$ cat config.mk
export PLATFORM = ihp-sg13g2
export DESIGN_NAME = silencer_step_flat
export DESIGN_NICKNAME = d
export VERILOG_FILES = /design/src/rtl/silencer_step_pkg.sv /design/src/rtl/silencer_step_if.sv /design/src/rtl/silencer_step_unit.sv /design/src/rtl/silencer_step.sv /design/src/flat_wrapper.sv
export SDC_FILE = /design/constraint.sdc
export NUM_CORES = 2
export LEC_CHECK = 0
export ABC_AREA = 1
export BUFFER_PORTS_ARGS = -buffer_cell sg13g2_buf_2
export CORE_UTILIZATION = 54
export DETAILED_ROUTE_END_ITERATION = 7
export PLACE_DENSITY = 0.73
export SYNTH_ARGS = -nofsm -noshare
export SYNTH_HDL_FRONTEND = slang
export SYNTH_SLANG_ARGS = --single-unit
export TNS_END_PERCENT = 5
$ cat constraint.sdc
create_clock -name CLK -period 6.9 [get_ports CLK]
set_input_delay 0.345 -clock CLK [delete_from_list [all_inputs] [get_ports CLK]]
set_output_delay 0.345 -clock CLK [all_outputs]
set_load 0.05 [all_outputs]
$ cat src/rtl/silencer_step_pkg.sv
// Shared parameters and types for the silencer_step slew limiter.
// Optional build macro SILENCER_PHASE_EN (see silencer_step.sv).
package silencer_step_pkg;

    // Held state per channel: 8.8 fixed point.
    localparam int SilencerStateW = 16;
    localparam int SilencerFracW  = 8;
    localparam int SilencerIntW   = SilencerStateW - SilencerFracW;

    typedef enum logic {
        SIL_INIT = 1'b0,
        SIL_RUN  = 1'b1
    } silencer_fsm_e;

    // Promote an 8-bit target to the 8.8 state format.
    function automatic logic [SilencerStateW-1:0] to_state(input logic [SilencerIntW-1:0] v);
        return {v, {SilencerFracW{1'b0}}};
    endfunction

endpackage

$ cat src/rtl/silencer_step_if.sv
// Beat stream and step configuration between the STM stage, the silencer and PWM.
interface silencer_step_if;
    import silencer_step_pkg::*;

    logic                      DIN_VALID;
    logic [SilencerIntW-1:0]   INTENSITY_IN;
    logic [SilencerIntW-1:0]   PHASE_IN;
    logic [SilencerStateW-1:0] STEP_INTENSITY;
    logic [SilencerStateW-1:0] STEP_PHASE;
    logic [SilencerIntW-1:0]   INTENSITY_OUT;
    logic [SilencerIntW-1:0]   PHASE_OUT;
    logic                      DOUT_VALID;
    logic                      BUSY;

    // Upstream side: drives beats and steps, observes results.
    modport master (
        output DIN_VALID, INTENSITY_IN, PHASE_IN, STEP_INTENSITY, STEP_PHASE,
        input  INTENSITY_OUT, PHASE_OUT, DOUT_VALID, BUSY
    );

    // Silencer side.
    modport slave (
        input  DIN_VALID, INTENSITY_IN, PHASE_IN, STEP_INTENSITY, STEP_PHASE,
        output INTENSITY_OUT, PHASE_OUT, DOUT_VALID, BUSY
    );

endinterface

$ cat src/rtl/silencer_step_unit.sv
// One channel of step arithmetic: moves i_cur toward i_target by at most i_step.
// WRAP=0: linear, saturating at the target (intensity).
// WRAP=1: modulo 2^16 along the shortest arc; an exact half turn goes positive (phase).
module silencer_step_unit
    import silencer_step_pkg::*;
#(
    parameter bit WRAP = 1'b0
) (
    input  logic [SilencerStateW-1:0] i_cur,
    input  logic [SilencerStateW-1:0] i_target,
    input  logic [SilencerStateW-1:0] i_step,
    output logic [SilencerStateW-1:0] o_next
);
    localparam int W = SilencerStateW;

    logic [W-1:0]        w_diff_mod;
    logic signed [W:0]   w_diff_lin;
    logic [W:0]          w_mag;
    logic                w_up;

    assign w_diff_mod = i_target - i_cur;
    assign w_diff_lin = $signed({1'b0, i_target}) - $signed({1'b0, i_cur});

    // Direction and magnitude of the remaining distance, then the clamped move.
    // NOTE: every combinational output gets a default first so no path leaves it unassigned (no latch).
    always_comb begin
        w_up  = 1'b1;
        w_mag = '0;
        if (WRAP) begin
            w_up  = !w_diff_mod[W-1] || (w_diff_mod == {1'b1, {(W-1){1'b0}}});
            w_mag = w_diff_mod[W-1] ? ({1'b0, ~w_diff_mod} + {{W{1'b0}}, 1'b1})
                                    : {1'b0, w_diff_mod};
        end else begin
            w_up  = !w_diff_lin[W];
            w_mag = w_diff_lin[W] ? $unsigned(-w_diff_lin) : $unsigned(w_diff_lin);
        end

        o_next = i_target;
        if (i_step != '0 && w_mag > {1'b0, i_step}) begin
            o_next = w_up ? (i_cur + i_step) : (i_cur - i_step);
        end
    end

endmodule

$ cat src/rtl/silencer_step.sv
// Per-transducer slew limiter behind the STM stage.
// Each beat reads the transducer's held 8.8 state, steps it toward the new target
// and writes it back; two-cycle latency (RAM read, then compute + register).
// Build macro SILENCER_PHASE_EN: when defined the phase channel is slewed too and the
// state RAM holds intensity+phase; otherwise phase is passed through with equal latency.
module silencer_step
    import silencer_step_pkg::*;
#(
    parameter int DEPTH = 249
) (
    input  logic          CLK,
    input  logic          RESET_N,
    silencer_step_if.slave bus
);
    localparam int IdxW = $clog2(DEPTH);
    localparam logic [IdxW-1:0] LastIdx = IdxW'(DEPTH - 1);
`ifdef SILENCER_PHASE_EN
    localparam int RamW = 2 * SilencerStateW;
`else
    localparam int RamW = SilencerStateW;
`endif

    logic [1:0]                r_rst_sync;
    logic                      w_rst_n;
    silencer_fsm_e             r_state;
    logic                      r_busy;
    logic [IdxW-1:0]           r_init_idx;
    logic [IdxW-1:0]           r_beat_idx;
    logic                      w_accept;

    logic                      r_s1_valid;
    logic [IdxW-1:0]           r_s1_idx;
    logic [SilencerIntW-1:0]   r_s1_int_tgt;
    logic [SilencerIntW-1:0]   r_s1_ph_in;
    logic [SilencerStateW-1:0] r_s1_step_int;

    logic [RamW-1:0]           r_ram [DEPTH];
    logic [RamW-1:0]           r_rd_data;
    logic                      w_init_we;
    logic                      w_we;
    logic [IdxW-1:0]           w_wr_addr;
    logic [RamW-1:0]           w_wr_data;
    logic [RamW-1:0]           w_next_state;

    logic [SilencerStateW-1:0] w_next_int;
    logic                      r_dout_valid;
    logic [SilencerIntW-1:0]   r_int_out;
    logic [SilencerIntW-1:0]   r_ph_out;

    // Reset asserts asynchronously and releases two clocks later, aligned to CLK.
    always_ff @(posedge CLK or negedge RESET_N) begin
        if (!RESET_N) r_rst_sync <= 2'b00;
        else          r_rst_sync <= {r_rst_sync[0], 1'b1};
    end
    assign w_rst_n = r_rst_sync[1];

    // Control FSM: first cycle after reset arms BUSY, then one zero write per cycle, then RUN.
    // NOTE: all clocked state uses non-blocking assignments so every flop samples pre-edge values.
    always_ff @(posedge CLK or negedge w_rst_n) begin
        if (!w_rst_n) begin
            r_state    <= SIL_INIT;
            r_busy     <= 1'b0;
            r_init_idx <= '0;
        end else begin
            case (r_state)
                SIL_INIT: begin
                    if (!r_busy) begin
                        r_busy <= 1'b1;
                    end else if (r_init_idx == LastIdx) begin
                        r_state    <= SIL_RUN;
                        r_busy     <= 1'b0;
                        r_init_idx <= '0;
                    end else begin
                        r_init_idx <= r_init_idx + IdxW'(1);
                    end
                end
                SIL_RUN: r_state <= SIL_RUN;
                default: r_state <= SIL_INIT;
            endcase
        end
    end

    // Beats arriving while the RAM is being cleared are dropped.
    assign w_accept = bus.DIN_VALID && (r_state == SIL_RUN);

    // Beat index: advances per accepted beat, wraps at DEPTH, restarts at 0 on any idle cycle.
    always_ff @(posedge CLK or negedge w_rst_n) begin
        if (!w_rst_n)                    r_beat_idx <= '0;
        else if (!w_accept)              r_beat_idx <= '0;
        else if (r_beat_idx == LastIdx)  r_beat_idx <= '0;
        else                             r_beat_idx <= r_beat_idx + IdxW'(1);
    end

    // Stage 1: capture the beat's target and steps alongside the RAM read.
    always_ff @(posedge CLK or negedge w_rst_n) begin
        if (!w_rst_n) begin
            r_s1_valid    <= 1'b0;
            r_s1_idx      <= '0;
            r_s1_int_tgt  <= '0;
            r_s1_ph_in    <= '0;
            r_s1_step_int <= '0;
        end else begin
            r_s1_valid    <= w_accept;
            r_s1_idx      <= r_beat_idx;
            r_s1_int_tgt  <= bus.INTENSITY_IN;
            r_s1_ph_in    <= bus.PHASE_IN;
            r_s1_step_int <= bus.STEP_INTENSITY;
        end
    end

    // State RAM read port (registered).
    // NOTE: the state RAM has no reset; INIT clears it by writing, which keeps it a plain block RAM.
    always_ff @(posedge CLK) begin
        r_rd_data <= r_ram[r_beat_idx];
    end

    assign w_init_we = (r_state == SIL_INIT) && r_busy;
    assign w_we      = w_init_we || r_s1_valid;
    assign w_wr_addr = w_init_we ? r_init_idx : r_s1_idx;
    assign w_wr_data = w_init_we ? '0 : w_next_state;

    // State RAM write port: INIT clearing or stage-2 write-back.
    always_ff @(posedge CLK) begin
        if (w_we) r_ram[w_wr_addr] <= w_wr_data;
    end

    silencer_step_unit #(.WRAP(1'b0)) u_int_step (
        .i_cur    (r_rd_data[SilencerStateW-1:0]),
        .i_target (to_state(r_s1_int_tgt)),
        .i_step   (r_s1_step_int),
        .o_next   (w_next_int)
    );

`ifdef SILENCER_PHASE_EN
    logic [SilencerStateW-1:0] r_s1_step_ph;
    logic [SilencerStateW-1:0] w_next_ph;

    // Stage 1 phase step capture (phase build only).
    always_ff @(posedge CLK or negedge w_rst_n) begin
        if (!w_rst_n) r_s1_step_ph <= '0;
        else          r_s1_step_ph <= bus.STEP_PHASE;
    end

    silencer_step_unit #(.WRAP(1'b1)) u_ph_step (
        .i_cur    (r_rd_data[RamW-1:SilencerStateW]),
        .i_target (to_state(r_s1_ph_in)),
        .i_step   (r_s1_step_ph),
        .o_next   (w_next_ph)
    );

    assign w_next_state = {w_next_ph, w_next_int};
`else
    logic w_unused_step_ph;
    assign w_unused_step_ph = ^bus.STEP_PHASE;
    assign w_next_state     = w_next_int;
`endif

    // Stage 2: register results; outputs hold between beats.
    always_ff @(posedge CLK or negedge w_rst_n) begin
        if (!w_rst_n) begin
            r_dout_valid <= 1'b0;
            r_int_out    <= '0;
            r_ph_out     <= '0;
        end else begin
            r_dout_valid <= r_s1_valid;
            if (r_s1_valid) r_int_out <= w_next_int[SilencerStateW-1:SilencerFracW];
`ifdef SILENCER_PHASE_EN
            if (r_s1_valid) r_ph_out <= w_next_ph[SilencerStateW-1:SilencerFracW];
`else
            r_ph_out <= r_s1_ph_in;
`endif
        end
    end

    assign bus.INTENSITY_OUT = r_int_out;
    assign bus.PHASE_OUT     = r_ph_out;
    assign bus.DOUT_VALID    = r_dout_valid;
    assign bus.BUSY          = r_busy;

endmodule

$ cat src/flat_wrapper.sv
// flat-port wrapper written by rule: the top's interface ports become plain ports
module silencer_step_flat import silencer_step_pkg::*;
#(
    parameter int DEPTH = 249
)
  (CLK, RESET_N, bus_DIN_VALID, bus_INTENSITY_IN, bus_PHASE_IN, bus_STEP_INTENSITY, bus_STEP_PHASE, bus_INTENSITY_OUT, bus_PHASE_OUT, bus_DOUT_VALID, bus_BUSY);
  silencer_step_if bus_i ();
  input  logic CLK;
  input  logic RESET_N;
  input wire logic [$bits(bus_i.DIN_VALID)-1:0] bus_DIN_VALID;
  input wire logic [$bits(bus_i.INTENSITY_IN)-1:0] bus_INTENSITY_IN;
  input wire logic [$bits(bus_i.PHASE_IN)-1:0] bus_PHASE_IN;
  input wire logic [$bits(bus_i.STEP_INTENSITY)-1:0] bus_STEP_INTENSITY;
  input wire logic [$bits(bus_i.STEP_PHASE)-1:0] bus_STEP_PHASE;
  output wire logic [$bits(bus_i.INTENSITY_OUT)-1:0] bus_INTENSITY_OUT;
  output wire logic [$bits(bus_i.PHASE_OUT)-1:0] bus_PHASE_OUT;
  output wire logic [$bits(bus_i.DOUT_VALID)-1:0] bus_DOUT_VALID;
  output wire logic [$bits(bus_i.BUSY)-1:0] bus_BUSY;
  assign bus_i.DIN_VALID = bus_DIN_VALID;
  assign bus_i.INTENSITY_IN = bus_INTENSITY_IN;
  assign bus_i.PHASE_IN = bus_PHASE_IN;
  assign bus_i.STEP_INTENSITY = bus_STEP_INTENSITY;
  assign bus_i.STEP_PHASE = bus_STEP_PHASE;
  assign bus_INTENSITY_OUT = bus_i.INTENSITY_OUT;
  assign bus_PHASE_OUT = bus_i.PHASE_OUT;
  assign bus_DOUT_VALID = bus_i.DOUT_VALID;
  assign bus_BUSY = bus_i.BUSY;
  silencer_step #(.DEPTH(DEPTH)) u_core (.CLK(CLK), .RESET_N(RESET_N), .bus(bus_i));
endmodule
==> results.txt <==
The run finished, with violations left. The final reports fail on fanout limit. At the pin with the least slew margin, the transition time is 1750 ps. The internal cell power came out at 47.1 mW. The final standard cell utilization of the core is 0.639.

The via count of the first global-routing pass was 159,000. For this configuration, the core starts out at a cell density of 0.542. Clock tree synthesis found a total of 4,078 sinks. The final number of setup-violating endpoints came out at 0. The dominant combinational cell family by area after synthesis is compound AO/OA/AOI/OAI gates. The clock insertion delay at the later pin of the skew report is 570 ps. The deepest level of the CTS H-tree came out at 7.

The total power divided by cell area came out at 137 nW/um^2. The total overflow reported by the global router came out at 0. The sequential fraction of design power came out at 0.582. The number of I/O pins came out at 69. The maximum vdd ir drop came out at 4.80 mV. The count of state elements after synthesis is 4,078.

The overall global routing resource usage is 0.154. Buffers inserted to repair hold after CTS numbered 34. Of the post-synthesis cell area, the dominant cell type holds 0.584. Adding up every negative setup slack in the final design gives 0 ps. The proportion of synthesized area in mux cells is 0.000106. The area added between synthesis and finish is 18.0%.

The worst slew margin relative to its limit is 0.303. The post-CTS setup buffer count came out at 0. The root buffer cell chosen for the clock tree is buf_16. The final critical-path share of the clock period is 0.773. The area fraction in compound gates after synthesis was 0.175. For the finished layout, the period the worst path requires is 5330 ps. Setup repair after global routing left no endpoint under its margin.

After detailed routing, the average wire length per cell comes to 33.4 um. At the end of the flow, the number of nets in the layout was 25,600. The reported max-cap violation count is 0. Counting stages on the worst path, the most repeated cell is nand3_1. The peak per-stage delay on the critical path came out at 1160 ps. The timing-limited maximum frequency is 188 MHz. Input and output buffers added on the ports amount to 52. The number of warnings reported in the yosys synthesis log is 1. The relative contribution of combinational cells to total power is 0.011. The worst setup path is launched from a register.

The initial antenna violation count came out at 15. For this design the static power due to leakage is 16,600 nW. The total count of max-transition violations in the final report came out at 0. The last weighted congestion value of the routability-driven placer came out at 0.549. The required time of the critical path is 7320 ps. The startpoint identified for the worst register-to-register timing path is u_core.r_rd_data[0]. The total wire length after detailed routing came out at 855,000 um.

The slowest stage of the critical path is the nand3_1 cell. The vertical die dimension came out at 831 um. In this run the worst path has a maximum fanout of 8. The fraction of final layout cells with drive strength greater than 1 came out at 0.0430.

Of the total power, the clock network draws 0.407. The post-DP HPWL is 647,000 um. In this run the most critical hold path is launched from u_core.r_s1_ph_in[2]. Timing analysis after detailed placement gives a worst setup slack of 1550 ps.

The portion of the post-synthesis area used by sequential elements is 0.584. The core area is 631,000 sq um. The die span in x came out at 831 um. The largest net degree at the start of global routing came out at 17.

The number of rows in the core area is 210. The switching power total is 7.99 mW. The via count came out at 166,000.

The number of gates resized after CTS is 0. Using the TritonRoute via totals, the vias-per-cell ratio works out to 6.48. The data arrival time at the worst-slack endpoint is 5760 ps. Across the placement rows, the number of tap cells is 0. The clock passes through at most 5 buffers. Of the total power, the share spent switching nets is 0.145.

The count of final hold-check violations is 0. Each instance of the synthesized netlist takes up on average 17.0 sq um. The clock-pin slew reported for the worst setup and hold paths after clock tree synthesis came out at 20 ps. The post-synthesis cell type count is 38. The initial detailed-routing violation count is 13,800. The layout has 30,700 filler cells. On the final layout, the worst hold slack is 191 ps.

The area of the mapped netlist is 342,000 sq um. The min-delay analysis places its worst path in the category register to register. Once detail routing completed, the nets flagged for antenna violations numbered 0. Between clock sinks in the finished design, the worst skew comes to 23.7 ps. The final worst slack came out at 1570 ps.

STA classifies the critical path endpoint as a register. The number of buffers added by the clock tree synthesis step came out at 707. The total iterations of the first detailed-routing run is 6. The CTS tree is built.

The share of synthesized cell area in and, or, nand and nor gates came out at 0.167. The global-route wire length before repair came out at 1,240,000 um. In the routed design, unresolved DRC markers number 0.

In the synthesized netlist the dominant register cell turns out to be dfrbpq_1. The worst setup path startpoint is u_core.r_rd_data[0]. The number of max-fanout violations in the final report is 8. Of the total synthesized cell area, the portion taken by XOR and XNOR cells is 0.00183.

Of all cell types, the one taking the most synthesized area is dfrbpq_1. By area the synthesized netlist is led by dfrbpq_1 (58%), a21oi_1 (11%), nor2_1 (8.2%). The area of the die came out at 690,000 sq um.

The critical path is of the register to register type. Synthesis handed over a netlist of 20,100 instances.
-- registers in the layout, summed over array words and instances (netlist names), 2 cells and up --
name / cells
u_core.r_ram: 3984
u_core.r_rd_data: 16
u_core.r_s1_step_int: 16
u_core.bus.INTENSITY_OUT: 8
u_core.bus.PHASE_OUT: 8
u_core.r_beat_idx: 8
u_core.r_init_idx: 8
u_core.r_s1_idx: 8
u_core.r_s1_int_tgt: 8
u_core.r_s1_ph_in: 8
u_core.r_rst_sync: 2
-- layout by cell type (no fill, tap or decap), types with 2 or more instances in the layout --
cell	n
dlygate4sd3_1	55
or2_1	3
inv_1	388
buf_4	26
nand4_1	638
nor2_1	3876
nand2_1	1700
and2_1	11
a221oi_1	190
a21oi_2	2
nor2b_1	30
or4_1	2
buf_2	125
nand2b_1	68
or3_1	3
nand2_2	230
nand3b_1	11
buf_1	2815
antennanp	10
a21oi_1	4117
and3_1	8
dfrbpq_1	4078
a22oi_1	1573
mux2_1	2
xor2_1	11
buf_16	709
nor3_1	51
inv_2	2
xnor2_1	32
o21ai_1	99
a21o_1	125
nor4_1	25
nand3_1	554
tiehi	4001
-- stage by stage --
stage | std cells | power, mW | instance area [sq um]
after global placement | 24800 | 32.8 | 370000
after global routing | 25600 | 55.9 | 403000
after CTS | 25500 | 54.9 | 403000
after detailed placement | 24800 | 32.8 | 370000
final | 25600 | 55.1 | 403000
after floorplan | 24100 | 32.8 | 371000
-- cells in the mapped netlist (all sizes together) (52+ instances only) --
master  count
a21oi    4119
dfrbpq   4078
nor2     3877
buf      2292
nand2    1930
a22oi    1573
nand4     638
nand3     554
inv       389
a221oi    190
a21o      125
o21ai      99
nand2b     68
nor3       52
-- per-layer routing --
layer   part of all wire  track usage  wire length [um]
Metal4             0.082       0.0155             69900
Metal5            0.0030     0.000345              2600
Metal2              0.46        0.355            396000
Metal3              0.45        0.253            386000
-- cell type report --
cell class                 instances  area [sq um]  share of cell area
inverter                         389          2130             0.00527
tie                             4001         29000              0.0720
clock buffer                     709         32200              0.0797
multi-input combinational      13400        117000               0.291
sequential                      4078        200000               0.495
clock inverter                     2          10.9           0.0000270
timing repair buffer            3022         22900              0.0567
antenna                           10          54.4            0.000135
-- power by group through the flow --
stage	clock [mW]	sequential (mW)	combinational, mW
floorplan	0	32.3	0.523
finish	22.4	32.0	0.631
CTS	22.3	32.0	0.560
detailed placement	0	32.3	0.546
global route	23.2	32.0	0.700
global placement	0	32.3	0.543
-- final timing paths --
path | slack, ps | depth (start not counted) | endpoint
setup / recovery | 1570 | 32 | u_core.r_ram[236][6]
setup reg to reg | 1570 | 32 | u_core.r_ram[236][6]
min in group asynchronous | 320 | 0 | u_core.bus.PHASE_OUT[3]
hold reg to reg | 190 | 0 | u_core.bus.PHASE_OUT[2]
max in group asynchronous | 5190 | 5 | u_core.r_beat_idx[6]
hold / removal | 190 | 0 | u_core.bus.PHASE_OUT[2]
-- critical path, delay by kind of cell, from the launching register on --
| kind | cells | cell delay [ps] |
|---|---|---|
| compound gates | 8 | 760 |
| flops | 1 | 220 |
| buf+inv | 6 | 1320 |
| simple gates | 17 | 2720 |
| xor+xnor | 1 | 110 |
-- cell families after synthesis --
logic type	after synthesis
compound gates	6106
simple gates	7214
buf+inv	2681
other cells	1
mux	2
xor+xnor	43
flops	4078
Power figures use the tool's default switching activity.
